===== src/rtl/exu_lsu_ctrl.sv =====
// ---------------------------------------------------------------------------
// exu_lsu_ctrl
// Load/store controller sitting directly after the EX-stage AGU. It takes
// one memory request at a time and runs it on a req/gnt/rvalid data bus.
// While the access is outstanding it stalls the pipeline. Returned load
// data is aligned and extended, then handed to writeback. Misaligned or
// malformed requests are rejected without touching the bus. Bus errors are
// reported with the faulting byte address.
// ---------------------------------------------------------------------------
module exu_lsu_ctrl #(
  parameter int DATA_WIDTH = 32
) (
  input  logic                  i_clk,
  input  logic                  i_rst,
  // AGU request
  input  logic                  i_mem_wen,
  input  logic                  i_mem_ren,
  input  logic [31:0]           i_mem_addr,
  input  logic [DATA_WIDTH-1:0] i_mem_wdata,
  input  logic [3:0]            i_data_be,
  input  logic [2:0]            i_mem_type,
  input  logic                  i_load_unsigned,
  input  logic [4:0]            i_rd_idx,
  output logic                  o_lsu_stall,
  // data bus
  output logic                  o_bus_req,
  output logic                  o_bus_we,
  output logic [31:0]           o_bus_addr,
  output logic [DATA_WIDTH-1:0] o_bus_wdata,
  output logic [3:0]            o_bus_be,
  input  logic                  i_bus_gnt,
  input  logic                  i_bus_rvalid,
  input  logic [DATA_WIDTH-1:0] i_bus_rdata,
  input  logic                  i_bus_err,
  // writeback / exceptions
  output logic                  o_wb_valid,
  output logic [4:0]            o_wb_rd_idx,
  output logic [DATA_WIDTH-1:0] o_wb_data,
  output logic                  o_lsu_err,
  output logic [31:0]           o_err_addr
);

  localparam logic [1:0] ST_IDLE = 2'b00;
  localparam logic [1:0] ST_REQ  = 2'b01;
  localparam logic [1:0] ST_RESP = 2'b10;

  localparam logic [2:0] TYPE_WORD = 3'b001;
  localparam logic [2:0] TYPE_HALF = 3'b010;
  localparam logic [2:0] TYPE_BYTE = 3'b100;

  // Shift the addressed lane down to bit 0, then sign/zero-extend it to the
  // access size. Word accesses are always aligned, so their offset is zero.
  function automatic logic [31:0] load_align(
    input logic [31:0] rdata,
    input logic [1:0]  offset,
    input logic [2:0]  mem_type,
    input logic        is_unsigned
  );
    logic [31:0] shifted;
    logic [31:0] result;
    shifted = rdata >> {offset, 3'b000};
    case (mem_type)
      TYPE_BYTE: begin
        if (is_unsigned) begin
          result = {24'h00_0000, shifted[7:0]};
        end else begin
          result = {{24{shifted[7]}}, shifted[7:0]};
        end
      end
      TYPE_HALF: begin
        if (is_unsigned) begin
          result = {16'h0000, shifted[15:0]};
        end else begin
          result = {{16{shifted[15]}}, shifted[15:0]};
        end
      end
      default: result = shifted;
    endcase
    return result;
  endfunction

  logic [1:0]  state_r;
  logic [1:0]  state_nxt_s;

  logic        req_present_s;
  logic        type_onehot_s;
  logic        misaligned_s;
  logic        illegal_s;
  logic        accept_s;
  logic        reject_s;

  logic [31:0] addr_r;
  logic [2:0]  type_r;
  logic        unsigned_r;
  logic [4:0]  rd_r;
  logic        is_load_r;

  // Classify the incoming AGU request as legal or illegal.
  always_comb begin
    req_present_s = i_mem_wen | i_mem_ren;
    type_onehot_s = 1'b0;
    misaligned_s  = 1'b0;
    case (i_mem_type)
      TYPE_WORD: begin
        type_onehot_s = 1'b1;
        misaligned_s  = (i_mem_addr[1:0] != 2'b00);
      end
      TYPE_HALF: begin
        type_onehot_s = 1'b1;
        misaligned_s  = (i_mem_addr[1:0] == 2'b11);
      end
      TYPE_BYTE: begin
        type_onehot_s = 1'b1;
        misaligned_s  = 1'b0;
      end
      default: begin
        type_onehot_s = 1'b0;
        misaligned_s  = 1'b0;
      end
    endcase
    illegal_s = (i_mem_wen & i_mem_ren) | ~type_onehot_s | misaligned_s;
    accept_s  = (state_r == ST_IDLE) & req_present_s & ~illegal_s;
    reject_s  = (state_r == ST_IDLE) & req_present_s & illegal_s;
  end

  // Next-state logic for the IDLE -> REQ -> RESP sequence.
  always_comb begin
    state_nxt_s = state_r;
    case (state_r)
      ST_IDLE: begin
        if (accept_s) begin
          state_nxt_s = ST_REQ;
        end else begin
          state_nxt_s = ST_IDLE;
        end
      end
      ST_REQ: begin
        if (i_bus_gnt) begin
          state_nxt_s = ST_RESP;
        end else begin
          state_nxt_s = ST_REQ;
        end
      end
      ST_RESP: begin
        if (i_bus_rvalid) begin
          state_nxt_s = ST_IDLE;
        end else begin
          state_nxt_s = ST_RESP;
        end
      end
      default: state_nxt_s = ST_IDLE;
    endcase
  end

  // Pipeline stall: held from accept until the response arrives. It drops in
  // the rvalid cycle so the pipeline advances on that edge.
  always_comb begin
    o_lsu_stall = accept_s
                | (state_r == ST_REQ)
                | ((state_r == ST_RESP) & ~i_bus_rvalid);
  end

  // State register.
  always_ff @(posedge i_clk or posedge i_rst) begin
    if (i_rst) begin
      state_r <= ST_IDLE;
    end else begin
      state_r <= state_nxt_s;
    end
  end

  // Bus request outputs. They are loaded on accept and held until grant.
  always_ff @(posedge i_clk or posedge i_rst) begin
    if (i_rst) begin
      o_bus_req   <= 1'b0;
      o_bus_we    <= 1'b0;
      o_bus_addr  <= 32'h0000_0000;
      o_bus_wdata <= '0;
      o_bus_be    <= 4'b0000;
    end else begin
      case (state_r)
        ST_IDLE: begin
          if (accept_s) begin
            o_bus_req   <= 1'b1;
            o_bus_we    <= i_mem_wen;
            o_bus_addr  <= {i_mem_addr[31:2], 2'b00};
            o_bus_wdata <= i_mem_wdata;
            o_bus_be    <= i_mem_ren ? 4'b1111 : i_data_be;
          end
        end
        ST_REQ: begin
          if (i_bus_gnt) begin
            o_bus_req <= 1'b0;
          end
        end
        default: begin
          o_bus_req <= 1'b0;
        end
      endcase
    end
  end

  // Capture the request context needed to finish the access.
  always_ff @(posedge i_clk or posedge i_rst) begin
    if (i_rst) begin
      addr_r     <= 32'h0000_0000;
      type_r     <= 3'b000;
      unsigned_r <= 1'b0;
      rd_r       <= 5'd0;
      is_load_r  <= 1'b0;
    end else if (accept_s) begin
      addr_r     <= i_mem_addr;
      type_r     <= i_mem_type;
      unsigned_r <= i_load_unsigned;
      rd_r       <= i_rd_idx;
      is_load_r  <= i_mem_ren;
    end
  end

  // Writeback and error pulses. Each pulse lasts one cycle. Load data holds
  // its last value between completions.
  always_ff @(posedge i_clk or posedge i_rst) begin
    if (i_rst) begin
      o_wb_valid  <= 1'b0;
      o_wb_rd_idx <= 5'd0;
      o_wb_data   <= '0;
      o_lsu_err   <= 1'b0;
      o_err_addr  <= 32'h0000_0000;
    end else begin
      o_wb_valid <= 1'b0;
      o_lsu_err  <= 1'b0;
      if (reject_s) begin
        o_lsu_err  <= 1'b1;
        o_err_addr <= i_mem_addr;
      end else if ((state_r == ST_RESP) && i_bus_rvalid) begin
        if (i_bus_err) begin
          o_lsu_err  <= 1'b1;
          o_err_addr <= addr_r;
        end else if (is_load_r) begin
          o_wb_valid  <= 1'b1;
          o_wb_rd_idx <= rd_r;
          o_wb_data   <= load_align(i_bus_rdata, addr_r[1:0], type_r, unsigned_r);
        end
      end
    end
  end

  exu_lsu_ctrl_chk u_chk (
    .clk        (i_clk),
    .rst        (i_rst),
    .bus_req    (o_bus_req),
    .bus_gnt    (i_bus_gnt),
    .bus_addr   (o_bus_addr),
    .wb_valid   (o_wb_valid),
    .lsu_err    (o_lsu_err)
  );

endmodule

// ---------------------------------------------------------------------------
// exu_lsu_ctrl_chk
// Protocol properties of the load/store controller outputs.
// ---------------------------------------------------------------------------
module exu_lsu_ctrl_chk (
  input logic        clk,
  input logic        rst,
  input logic        bus_req,
  input logic        bus_gnt,
  input logic [31:0] bus_addr,
  input logic        wb_valid,
  input logic        lsu_err
);

  // A completion reports either a result or an error, never both.
  a_wb_err_excl: assert property (@(posedge clk) disable iff (rst)
    !(wb_valid && lsu_err));

  // An ungranted request stays up with a stable address.
  a_req_hold: assert property (@(posedge clk) disable iff (rst)
    (bus_req && !bus_gnt) |=> (bus_req && $stable(bus_addr)));

endmodule


===== config.mk =====
export PLATFORM = asap7
export DESIGN_NAME = exu_lsu_ctrl
export DESIGN_NICKNAME = d
export VERILOG_FILES = /design/src/rtl/exu_lsu_ctrl.sv
export SDC_FILE = /design/constraint.sdc
export NUM_CORES = 1
export LEC_CHECK = 0
export BUFFER_PORTS_ARGS = -buffer_cell BUFx2_ASAP7_75t_R
export CAP_MARGIN = 20
export CORE_MARGIN = 1
export CORE_UTILIZATION = 40
export CORNER = TC
export CTS_CLUSTER_DIAMETER = 5
export DETAILED_ROUTE_END_ITERATION = 7
export SLEW_MARGIN = 10
export SYNTH_ARGS = -nofsm -noshare
export SYNTH_HDL_FRONTEND = slang
export SYNTH_SLANG_ARGS = --single-unit

===== constraint.sdc =====
# times in ps, capacitances in fF
create_clock -name i_clk -period 500 [get_ports i_clk]
set_input_delay 25 -clock i_clk [delete_from_list [all_inputs] [get_ports i_clk]]
set_output_delay 25 -clock i_clk [all_outputs]
set_load 2 [all_outputs]

==> metrics.txt, run 1 <==
# TYPE chip_impl_metric gauge
chip_impl_metric{name="gr-usage-all-layers",unit="%"} 9.63
chip_impl_metric{name="die_w",unit="um"} 19.0
chip_impl_metric{name="route.final.wire_length",unit="um"} 2850
chip_impl_info{name="mostFrequentLayoutCell",value="BUFx2"} 1
chip_impl_metric{name="num_vias",unit=""} 9549
chip_impl_info{name="rsz0062_at_grt",value="false"} 1
chip_impl_info{name="critical_path.startpoint_type",value="flop"} 1
chip_impl_metric{name="clkSinkCount",unit=""} 153
chip_impl_metric{name="largest_vdd_supply_drop",unit="V"} 0.00372
chip_impl_metric{name="synthesis.area",unit="um2"} 115
chip_impl_info{name="cts_root_buffer",value="BUFx4"} 1
chip_impl_metric{name="internal_power",unit="uW"} 1100
chip_impl_metric{name="final_min_period_over_clock_period",unit="%"} 78.4
chip_impl_metric{name="dpl_cell_area",unit="um2"} 139
chip_impl_metric{name="dr_wl_m3",unit="um"} 1340
chip_impl_metric{name="yosys_warnings",unit=""} 1
chip_impl_metric{name="gp_congestion",unit=""} 0.546
chip_impl_metric{name="tns",unit="ps"} 0
chip_impl_metric{name="synthesis.instances",unit=""} 853
chip_impl_metric{name="max-slew-margin-rel",unit="%"} 16.5
chip_impl_metric{name="clkSlewWorstSetupHoldPaths",unit="ps"} 16
chip_impl_metric{name="port_buffers",unit=""} 255
chip_impl_metric{name="num_io_pins",unit=""} 258
chip_impl_metric{name="power.density",unit="nW/um2"} 10500
chip_impl_metric{name="cts_setup_buffers",unit=""} 0
chip_impl_metric{name="timing.critical_path.slowest_cell_delay",unit="ps"} 97
chip_impl_metric{name="clock_tree.htree_level_count",unit=""} 4
chip_impl_metric{name="drc",unit=""} 0
chip_impl_metric{name="transition_at_the_pin_with_the_smallest_max_transition_slack",unit="ps"} 267
chip_impl_metric{name="cts-root-to-sink-buffers",unit=""} 2
chip_impl_metric{name="wl_m2",unit="um"} 1100
chip_impl_metric{name="yosysUniqueCellTypes",unit=""} 32
chip_impl_metric{name="core_area",unit="um2"} 283
chip_impl_metric{name="routed-wl-m4",unit="um"} 279
chip_impl_metric{name="overflow",unit=""} 0
chip_impl_metric{name="p_leak",unit="uW"} 0.120
chip_impl_metric{name="net-switching-power",unit="uW"} 595
chip_impl_metric{name="power.combinational.fraction",unit="%"} 44.6
chip_impl_metric{name="die_footprint",unit="um2"} 360
chip_impl_metric{name="wirelength_per_cell",unit="um"} 1.81
chip_impl_metric{name="cts_buffer_count",unit=""} 17
chip_impl_metric{name="final_util",unit="%"} 56.9
chip_impl_info{name="run_status",value="finished clean"} 1
chip_impl_info{name="ys.flop_type",value="DFFASRHQNx1"} 1
chip_impl_metric{name="antennaDiodeCount",unit=""} 0
chip_impl_metric{name="chipHeight",unit="um"} 19.0
chip_impl_metric{name="sequential_to_total_area_share_from_yosys_stat",unit="%"} 50.4
chip_impl_metric{name="maximum_number_of_pins_on_one_net_before_global_route_repair",unit=""} 85
chip_impl_metric{name="power.share.sequential",unit="%"} 36.3
chip_impl_metric{name="ys_ff_latch",unit=""} 153
chip_impl_info{name="worst_hold_path_type",value="in -> reg"} 1
chip_impl_info{name="critical_path.slowest_cell",value="AND3x1"} 1
chip_impl_metric{name="setup_viol_count_final",unit=""} 0
chip_impl_metric{name="drive_gt1_share",unit="%"} 53.7
chip_impl_metric{name="drt_first_pass_iters",unit=""} 4
chip_impl_metric{name="finish.instance_area",unit="um2"} 161
chip_impl_metric{name="grt_pass1_wl",unit="um"} 4470
chip_impl_metric{name="initial_utilization",unit="%"} 40.7
chip_impl_metric{name="fillers",unit=""} 1587
chip_impl_info{name="tritoncts",value="done"} 1
chip_impl_metric{name="synthArstFlopShare",unit="%"} 100
chip_impl_info{name="worst_setup_path_end_kind",value="output pin"} 1
chip_impl_metric{name="num-nets-final",unit=""} 1553
chip_impl_metric{name="critPathBufInv",unit=""} 1
chip_impl_metric{name="clk_latency",unit="ps"} 85
chip_impl_metric{name="detailedPlacementHpwl",unit="um"} 1900
chip_impl_metric{name="area_growth",unit="%"} 39.9
chip_impl_metric{name="finalMaxSlewViolations",unit=""} 0
chip_impl_metric{name="maxClockFrequency",unit="GHz"} 2.55
chip_impl_metric{name="fin_skew",unit="ps"} 5.21
chip_impl_info{name="crit_chain",value="AND2x2 > OA21x2 > AND3x1 > OR3x1 > BUFx2"} 1
chip_impl_metric{name="post_dr_vias_cell",unit=""} 6.07
chip_impl_info{name="top_cell_family_by_delay_on_the_critical_path",value="simple AND/OR/NAND/NOR gates"} 1
chip_impl_info{name="timing.setup.critical_path_class",value="reg -> out"} 1
chip_impl_metric{name="worst_ep_required_time",unit="ps"} 475
chip_impl_metric{name="worst-path-max-fanout",unit=""} 22
chip_impl_metric{name="final_hold_viol_count",unit=""} 0
chip_impl_metric{name="switching_share",unit="%"} 35.1
chip_impl_metric{name="reg2reg_slack",unit="ps"} 131
chip_impl_metric{name="syn-mean-instance-area",unit="um2"} 0.135
chip_impl_metric{name="worst-endpoint-arrival",unit="ps"} 367
chip_impl_info{name="most-common-layout-cells",value="BUFx2 (485), INVx1 (175), DFFASRHQNx1 (153), TIEHIx1 (153), OA21x2 (91)"} 1
chip_impl_metric{name="finalCriticalPeriod",unit="ps"} 392
chip_impl_metric{name="rows",unit=""} 62
chip_impl_metric{name="drt_iter0_markers",unit=""} 192
chip_impl_metric{name="final_antenna_net_count",unit=""} 0
chip_impl_metric{name="pwr-share-clk",unit="%"} 19.1
chip_impl_metric{name="max_cap_violations",unit=""} 0
chip_impl_metric{name="via_count_of_the_first_global_routing_pass",unit=""} 9128
-- flip-flops by register name, indices dropped and copies added, names as in the netlist --
signal       flops
state_r          2
o_err_addr      32
o_bus_addr      16
addr_r          16
o_bus_we         1
o_wb_valid       1
is_load_r        1
o_bus_req        1
rd_r             5
type_r           3
o_wb_rd_idx      5
o_bus_be         4
unsigned_r       1
o_bus_wdata     32
o_lsu_err        1
o_wb_data       32
-- final timing paths --
check | startpoint | endpoint | depth (start not counted)
worst min-delay path | i_mem_addr[1] | o_err_addr[1] | 4
worst max-delay path | state_r[0] | o_lsu_stall | 5
min in group asynchronous | i_rst | o_bus_addr[24] | 5
worst max register to register | state_r[0] | o_wb_data[17] | 5
max in group asynchronous | i_rst | o_bus_addr[19] | 6
worst min register to register | o_wb_data[11] | o_wb_data[11] | 1
-- worst register-to-register path, delay by kind of cell (launching register included) --
kind / cells / stage delay [ps]
compound gates: 1 / 101
buf+inv: 2 / 72
flops: 1 / 70
simple gates: 2 / 106
-- cell families after synthesis --
| logic type | share of synthesized area (%) |
|---|---|
| other cells | 0.0760 |
| buf+inv | 12.3 |
| simple gates | 15.9 |
| compound gates | 21.2 |
| flops | 50.4 |
| xor+xnor | 0.139 |
-- area by class of cell --
| class | instances | area (um2) | share of cell area (%) |
|---|---|---|---|
| Clock buffer | 18 | 3.57 | 2.22 |
| Clock inverter | 14 | 2.01 | 1.25 |
| Inverter | 178 | 7.86 | 4.88 |
| Multi-Input combinational cell | 439 | 42.9 | 26.6 |
| Sequential cell | 153 | 58.0 | 36.0 |
| Tap cell | 124 | 3.62 | 2.25 |
| Tie cell | 155 | 6.78 | 4.21 |
| Timing Repair Buffer | 493 | 36.3 | 22.5 |
-- power by group through the flow --
stage / Combinational (uW) / Sequential [uW] / Clock (uW)
3_5_place_dp: 695 / 623 / 0
2_1_floorplan: 528 / 614 / 0
5_1_grt: 796 / 622 / 341
4_1_cts: 760 / 615 / 329
6_report: 756 / 615 / 325
3_3_place_gp: 695 / 622 / 0
-- per-layer routing --
| layer | GRT usage (%) | up-vias | part of all wire (%) |
|---|---|---|---|
| M7 | 0 | - | 0 |
| M5 | 3.38 | 0 | 4.6 |
| M4 | 3.89 | 146 | 9.8 |
| M6 | 0 | 0 | 0 |
| M2 | 21.1 | 5153 | 39 |
| M3 | 19.0 | 575 | 47 |
| M1 | - | 3675 | - |
-- Yosys cell counts, types with 3 or more instances --
library cell / number / share of area (%)
AND2x2: 19 / 1.4
AND3x1: 18 / 1.4
AO21x1: 62 / 4.7
AOI21x1: 10 / 1.0
AOI22x1: 7 / 0.89
BUFx2: 65 / 4.1
BUFx3: 12 / 0.91
BUFx6f: 3 / 0.38
DFFASRHQNx1: 153 / 50
INVx1: 176 / 6.7
NAND2x1: 61 / 4.6
OA211x2: 56 / 5.7
OA21x2: 91 / 8.1
OR2x2: 80 / 6.1
OR3x1: 21 / 1.6
-- what timing repair did --
| item | in CTS | in global routing |
|---|---|---|
| resized for setup | 0 | 0 |
| hold endpoints to repair | 204 | 6 |
| hold buffers | 225 | 5 |
| setup endpoints to repair | 0 | 0 |
-- metrics by stage --
step	instances	hold WS, ps	total power, uW	worst slack (ps)
5_1_grt	1574	0.0461	1760	91.9
6_report	1574	4.83	1700	108
2_1_floorplan	1006	32.9	1140	59.8
4_1_cts	1569	0.543	1700	104
3_3_place_gp	1312	51.2	1320	138
3_5_place_dp	1312	51.2	1320	135
Power figures use the tool's default switching activity.
==> run 2, diff against run 1 <==
clock period = 390 ps   (was 500 ps; I/O delays follow)
==> metrics.txt, run 2 (same netlist as run 1, synthesis figures left out) <==
# TYPE chip_impl_metric gauge
chip_impl_metric{name="final_hold_viol_count",unit=""} 0
chip_impl_metric{name="max_cap_violations",unit=""} 0
chip_impl_metric{name="max-slew-margin-rel",unit="%"} 55.1
chip_impl_metric{name="final_antenna_net_count",unit=""} 0
chip_impl_info{name="worst_hold_path_type",value="in -> reg"} 1
chip_impl_metric{name="post_dr_vias_cell",unit=""} 6.07
chip_impl_metric{name="area_growth",unit="%"} 41.7
chip_impl_info{name="worst_setup_path_end_kind",value="output pin"} 1
chip_impl_metric{name="die_w",unit="um"} 19.0
chip_impl_metric{name="chipHeight",unit="um"} 19.0
chip_impl_metric{name="finish.instance_area",unit="um2"} 163
chip_impl_metric{name="route.final.wire_length",unit="um"} 2900
chip_impl_metric{name="timing.critical_path.slowest_cell_delay",unit="ps"} 73
chip_impl_metric{name="antennaDiodeCount",unit=""} 0
chip_impl_metric{name="wirelength_per_cell",unit="um"} 1.81
chip_impl_metric{name="drc",unit=""} 0
chip_impl_info{name="crit_chain",value="AND2x2 > OA21x2 > AND3x1 > BUFx6f > OR3x1 > BUFx2"} 1
chip_impl_metric{name="design_power_total",unit="uW"} 2190
chip_impl_metric{name="largest_vdd_supply_drop",unit="V"} 0.00465
chip_impl_metric{name="post_cts.resized_instances",unit=""} 0
chip_impl_info{name="worstReg2RegEnd",value="o_wb_data[12]"} 1
chip_impl_metric{name="critPathBufInv",unit=""} 2
chip_impl_info{name="run_status",value="finished clean"} 1
chip_impl_metric{name="maximum_number_of_pins_on_one_net_before_global_route_repair",unit=""} 78
chip_impl_metric{name="overflow",unit=""} 0
chip_impl_metric{name="die_footprint",unit="um2"} 360
chip_impl_metric{name="drive_gt1_share",unit="%"} 54.6
chip_impl_metric{name="fin_skew",unit="ps"} 5.72
chip_impl_info{name="largestRegisters",value="o_bus_wdata (32), o_err_addr (32), o_wb_data (32)"} 1
chip_impl_metric{name="rows",unit=""} 62
chip_impl_metric{name="tns",unit="ps"} 0
chip_impl_metric{name="finalCriticalPeriod",unit="ps"} 370
chip_impl_metric{name="worst_ep_required_time",unit="ps"} 371
chip_impl_metric{name="core_area",unit="um2"} 283
chip_impl_info{name="timing.setup.critical_path_class",value="reg -> out"} 1
chip_impl_metric{name="gp_congestion",unit=""} 0.552
chip_impl_info{name="cp-startpoint",value="state_r[0]"} 1
chip_impl_metric{name="cts_setup_buffers",unit=""} 0
chip_impl_info{name="cts_root_buffer",value="BUFx4"} 1
chip_impl_metric{name="initial_utilization",unit="%"} 40.7
chip_impl_metric{name="worst-path-max-fanout",unit=""} 77
chip_impl_metric{name="clk_latency",unit="ps"} 85
chip_impl_metric{name="clock_tree.htree_level_count",unit=""} 4
chip_impl_metric{name="drt_first_pass_iters",unit=""} 4
chip_impl_metric{name="dpl_cell_area",unit="um2"} 139
chip_impl_info{name="r2r-start",value="addr_r[0]"} 1
chip_impl_metric{name="num_vias",unit=""} 9721
chip_impl_metric{name="maxClockFrequency",unit="GHz"} 2.70
chip_impl_metric{name="setup_viol_count_final",unit=""} 0
chip_impl_metric{name="detailedPlacementHpwl",unit="um"} 1910
chip_impl_info{name="critical_path.startpoint_type",value="flop"} 1
chip_impl_metric{name="cts-root-to-sink-buffers",unit=""} 2
chip_impl_info{name="rsz0062_at_grt",value="false"} 1
chip_impl_metric{name="grt_pass1_wl",unit="um"} 4620
chip_impl_info{name="mostFrequentLayoutCell",value="BUFx2"} 1
chip_impl_metric{name="via_count_of_the_first_global_routing_pass",unit=""} 9385
chip_impl_metric{name="drt_iter0_markers",unit=""} 234
chip_impl_metric{name="power.density",unit="nW/um2"} 13400
chip_impl_info{name="most-common-layout-cells",value="BUFx2 (510), INVx1 (175), DFFASRHQNx1 (153), TIEHIx1 (153), OA21x2 (91)"} 1
chip_impl_metric{name="number_of_hold_buffers_added_after_cts",unit=""} 240
chip_impl_metric{name="gr-usage-all-layers",unit="%"} 9.92
chip_impl_metric{name="finalMaxSlewViolations",unit=""} 0
chip_impl_info{name="tritoncts",value="done"} 1
chip_impl_metric{name="worst-endpoint-arrival",unit="ps"} 351
chip_impl_info{name="holdCritStartpoint",value="i_mem_addr[31]"} 1
chip_impl_metric{name="clkSinkCount",unit=""} 153
chip_impl_info{name="setup.worst_path.end",value="o_lsu_stall"} 1
chip_impl_metric{name="clkSlewWorstSetupHoldPaths",unit="ps"} 19
chip_impl_metric{name="reg2reg_slack",unit="ps"} 64
chip_impl_metric{name="num-nets-final",unit=""} 1581
chip_impl_metric{name="num_io_pins",unit=""} 258
chip_impl_info{name="critical_path.slowest_cell",value="DFFASRHQNx1"} 1
chip_impl_metric{name="worst_r2r_path_depth",unit=""} 5
chip_impl_metric{name="transition_at_the_pin_with_the_smallest_max_transition_slack",unit="ps"} 144
chip_impl_metric{name="p_leak",unit="uW"} 0.123
chip_impl_metric{name="port_buffers",unit=""} 255
chip_impl_metric{name="holdPathStages",unit=""} 5
chip_impl_metric{name="cts_buffer_count",unit=""} 17
chip_impl_metric{name="critical_path_depth",unit=""} 6
chip_impl_info{name="top_cell_family_by_delay_on_the_critical_path",value="simple AND/OR/NAND/NOR gates"} 1
chip_impl_metric{name="final_min_period_over_clock_period",unit="%"} 95.0
==> run 2: cell types whose count changed in the layout (fill, tap and decap cells not counted), moves of 2 or more <==
cell / previous run / this run
BUFx2: 485 / 510
BUFx3: 5 / 8
INVx5: 3 / 1
INVx8: 0 / 2
==> run 2: final cells by class <==
type | count | area [um2]
clock buffer | 20 | 3.82
clock inverter | 12 | 1.71
fill | 1607 | 120
inverter | 178 | 7.86
multi-input combinational | 439 | 42.9
sequential | 153 | 58.0
tap | 124 | 3.62
tie | 155 | 6.78
timing repair buffer | 521 | 38.4
==> run 2: worst reg2reg max path: stages (launching register included) <==
cell,delay (ps)
DFFASRHQNx1,92
BUFx3,61
OA211x2,82
OR3x1,30
BUFx2,21
AOI22x1,15
==> run 2: worst min path at each step <==
| stage | slack, ps | end |
|---|---|---|
| 2_1_floorplan | 27 | state_r[1] |
| 3_3_place_gp | 46 | o_err_addr[26] |
| 3_5_place_dp | 46 | o_err_addr[31] |
| 4_1_cts | 0.5 | o_bus_wdata[11] |
| 5_1_grt | 0.006 | o_bus_wdata[5] |
| 6_report | 4 | o_err_addr[31] |
==> run 2: power breakdown <==
part	switching [uW]	internal, uW	total, uW
clock network	206	220	426
logic	470	507	977
registers	88.7	700	789
total	765	1430	2190
==> run 2: metal layers <==
metal / vias to the layer above / global-route usage, % / routed length [um]
M3: 595 / 20.3 / 1420
M5: 2 / 3.35 / 131
M4: 153 / 3.86 / 304
M6: 0 / 0 / 0
M7: - / 0 / 0
M2: 5240 / 21.1 / 1040
M1: 3731 / - / -
==> run 2: metrics by stage <==
stage	worst slack (ps)	hold slack, ps	cells	util (%)
global route	5.95	0.00647	1602	57.6
CTS	18.5	0.521	1588	57.3
finish	19.5	4.18	1602	57.6
detailed placement	84.1	45.8	1316	49.1
floorplan	120	27.4	1006	-
global placement	87.1	45.7	1316	49.1
==> run 3, diff against run 2 <==
ABC_AREA = 1   (was not set)
MAX_ROUTING_LAYER = M5   (was not set)
==> metrics.txt, run 3 <==
# TYPE chip_impl_metric gauge
chip_impl_metric{name="cts-root-to-sink-buffers",unit=""} 2
chip_impl_metric{name="maximum_number_of_pins_on_one_net_before_global_route_repair",unit=""} 57
chip_impl_metric{name="transition_at_the_pin_with_the_smallest_max_transition_slack",unit="ps"} 160
chip_impl_metric{name="post_cts.resized_instances",unit=""} 0
chip_impl_metric{name="antennaDiodeCount",unit=""} 0
chip_impl_info{name="holdCritStartpoint",value="i_bus_rdata[22]"} 1
chip_impl_metric{name="worst_ep_required_time",unit="ps"} 469
chip_impl_metric{name="worst-path-max-fanout",unit=""} 47
chip_impl_metric{name="finalNonFillerCells",unit=""} 1825
chip_impl_metric{name="tns",unit="ps"} 0
chip_impl_metric{name="max-slew-margin-rel",unit="%"} 50.0
chip_impl_metric{name="die_w",unit="um"} 20.1
chip_impl_info{name="cell_type_contributing_the_most_total_cell_area_after_synthesis",value="DFFASRHQNx1"} 1
chip_impl_info{name="yosys.cell_count.top_type",value="NAND2x1"} 1
chip_impl_metric{name="finalMaxSlewViolations",unit=""} 0
chip_impl_metric{name="sequential_to_total_area_share_from_yosys_stat",unit="%"} 44.2
chip_impl_metric{name="gp_congestion",unit=""} 0.592
chip_impl_info{name="synth_top_cells_by_count",value="NAND2x1 (203), INVx1 (185), DFFASRHQNx1 (153), OAI21x1 (119), BUFx2 (71)"} 1
chip_impl_metric{name="route.final.wire_length",unit="um"} 3280
chip_impl_metric{name="yosysUniqueCellTypes",unit=""} 28
chip_impl_metric{name="netlist.area_leader.share",unit="%"} 44.2
chip_impl_metric{name="chipHeight",unit="um"} 20.1
chip_impl_metric{name="num_vias",unit=""} 10900
chip_impl_metric{name="post-place-cells",unit=""} 1471
chip_impl_metric{name="wirelength_per_cell",unit="um"} 1.80
chip_impl_metric{name="setup_viol_count_final",unit=""} 0
chip_impl_metric{name="detailedPlacementHpwl",unit="um"} 2210
chip_impl_metric{name="grt_pass1_wl",unit="um"} 5120
chip_impl_metric{name="dpl_cell_area",unit="um2"} 156
chip_impl_info{name="most-common-layout-cells",value="BUFx2 (579), NAND2x1 (203), INVx1 (184)"} 1
chip_impl_info{name="timing.setup.critical_path_class",value="reg -> reg"} 1
chip_impl_info{name="r2r-start",value="state_r[0]"} 1
chip_impl_metric{name="gr-usage-all-layers",unit="%"} 12.8
chip_impl_metric{name="fin_skew",unit="ps"} 6.09
chip_impl_metric{name="final_hold_viol_count",unit=""} 0
chip_impl_metric{name="finalCriticalPeriod",unit="ps"} 358
chip_impl_metric{name="clk_latency",unit="ps"} 86
chip_impl_info{name="critical_path.startpoint_type",value="flop"} 1
chip_impl_metric{name="ys_ff_latch",unit=""} 153
chip_impl_info{name="cts_root_buffer",value="BUFx4"} 1
chip_impl_info{name="tritoncts",value="done"} 1
chip_impl_metric{name="overflow",unit=""} 0
chip_impl_metric{name="final_antenna_net_count",unit=""} 0
chip_impl_metric{name="post_dr_vias_cell",unit=""} 5.95
chip_impl_metric{name="cts_buffer_count",unit=""} 17
chip_impl_info{name="rsz0062_at_grt",value="false"} 1
chip_impl_info{name="run_status",value="finished clean"} 1
chip_impl_metric{name="p_leak",unit="uW"} 0.127
chip_impl_info{name="ys_top_cells_by_area",value="DFFASRHQNx1 (44%), NAND2x1 (14%), OAI21x1 (11%), INVx1 (6.2%), NAND3x1 (4.3%)"} 1
chip_impl_info{name="largestRegisters",value="o_bus_wdata (32), o_err_addr (32), o_wb_data (32)"} 1
chip_impl_metric{name="syn-mean-instance-area",unit="um2"} 0.132
chip_impl_metric{name="max_cap_violations",unit=""} 0
chip_impl_metric{name="num_io_pins",unit=""} 258
chip_impl_metric{name="clkSinkCount",unit=""} 153
chip_impl_metric{name="die_footprint",unit="um2"} 405
chip_impl_metric{name="drive_gt1_share",unit="%"} 40.2
chip_impl_metric{name="rows",unit=""} 66
chip_impl_metric{name="finish.instance_area",unit="um2"} 184
chip_impl_metric{name="synthArstFlopShare",unit="%"} 100
chip_impl_metric{name="clock_tree.htree_level_count",unit=""} 4
chip_impl_info{name="ys.flop_type",value="DFFASRHQNx1"} 1
chip_impl_metric{name="synthesis.instances",unit=""} 996
chip_impl_metric{name="largest_vdd_supply_drop",unit="V"} 0.00394
chip_impl_metric{name="port_buffers",unit=""} 255
chip_impl_info{name="worst_hold_path_type",value="in -> reg"} 1
chip_impl_metric{name="final_min_period_over_clock_period",unit="%"} 91.7
chip_impl_metric{name="holdWs",unit="ps"} 2.41
chip_impl_metric{name="via_count_of_the_first_global_routing_pass",unit=""} 10300
chip_impl_metric{name="clkSlewWorstSetupHoldPaths",unit="ps"} 16
chip_impl_metric{name="worst-endpoint-arrival",unit="ps"} 437
chip_impl_info{name="mostFrequentLayoutCell",value="BUFx2"} 1
chip_impl_metric{name="synthesis.area",unit="um2"} 131
chip_impl_metric{name="num-nets-final",unit=""} 1797
chip_impl_metric{name="area_growth",unit="%"} 40.4
chip_impl_metric{name="maxClockFrequency",unit="GHz"} 2.80
chip_impl_metric{name="drt_iter0_markers",unit=""} 171
chip_impl_metric{name="power.density",unit="nW/um2"} 13300
chip_impl_info{name="worst_setup_path_end_kind",value="flop"} 1
chip_impl_metric{name="drt_first_pass_iters",unit=""} 3
chip_impl_metric{name="initial_utilization",unit="%"} 40.7
chip_impl_metric{name="drc",unit=""} 0
chip_impl_metric{name="yosys_warnings",unit=""} 1
chip_impl_info{name="cp-startpoint",value="state_r[0]"} 1
chip_impl_metric{name="core_area",unit="um2"} 322
## run 3: cell count changes in the layout (fill, tap and decap cells not counted), sizes merged, moves of 8 or more
| cell | change |
|---|---|
| OAI21 | +118 |
| OA21 | -69 |
| NAND3 | +36 |
| BUF | +84 |
| OR3 | +13 |
| INV | +8 |
| AOI21 | +23 |
| AO21 | -28 |
| AND3 | -10 |
| OA211 | -55 |
| OR2 | -76 |
| NAND2 | +143 |
| NOR2 | +43 |
## run 3: cell families after synthesis
kind of cell,after synthesis,share of synthesized area [%]
AND/OR/NAND/NOR,351,25.9
AO/OA/AOI/OAI,213,18.0
other,2,0.0666
flip-flops,153,44.2
buffers and inverters,277,11.8
## run 3: worst paths after layout
kind | end | slack, ps | cells past startpoint
setup reg to reg | o_wb_data[5] | 32 | 6
hold / removal | o_wb_data[22] | 2 | 5
max in group asynchronous | o_bus_wdata[30] | 269 | 6
min in group asynchronous | o_bus_addr[23] | 10 | 5
setup / recovery | o_wb_data[5] | 32 | 6
hold reg to reg | o_bus_wdata[9] | 55 | 1
## run 3: report_power, final
group / internal (uW) / leakage, uW / switching [uW] / total (uW)
clock network: 221 / 0.00683 / 192 / 412
registers: 727 / 0.0266 / 102 / 829
logic: 521 / 0.0941 / 684 / 1210
## run 3: critical path: stages (launching register included)
cell	delay, ps
DFFASRHQNx1	83
NAND3x2	54
NOR2x1	49
BUFx6f	40
OA21x2	43
AO21x1	21
BUFx2	18
## run 3: cell type report
type | instances | area (um2)
Fill cell | 1781 | 138
Timing Repair Buffer | 604 | 45.0
Clock inverter | 10 | 0.831
Clock buffer | 21 | 3.99
Tap cell | 132 | 3.85
Multi-Input combinational cell | 564 | 57.7
Tie cell | 155 | 6.78
Inverter | 186 | 8.19
Sequential cell | 153 | 58.0
## run 3: what timing repair did
item	in CTS	in global routing
setup buffers	0	0
hold endpoints to repair	204	15
hold buffers	304	19
## run 3: stage by stage
stage / setup WS [ps] / util [%] / total power [uW]
final: 32.4 / 57.2 / 2450
after global routing: 22.4 / 57.2 / 2540
after CTS: 31.1 / 56.7 / 2450
after detailed placement: 63.5 / 48.4 / 1960
after global placement: 64.0 / 48.3 / 1950
after floorplan: 122 / - / 1680
## run 3: metal layers
| layer | GRT usage [%] | up-vias | routed length (um) |
|---|---|---|---|
| M1 | - | 4244 | - |
| M2 | 22.9 | 5849 | 1260 |
| M3 | 19.6 | 612 | 1600 |
| M4 | 2.64 | 150 | 269 |
| M5 | 3.12 | 0 | 146 |
| M6 | - | 0 | 0 |
| M7 | - | - | 0 |
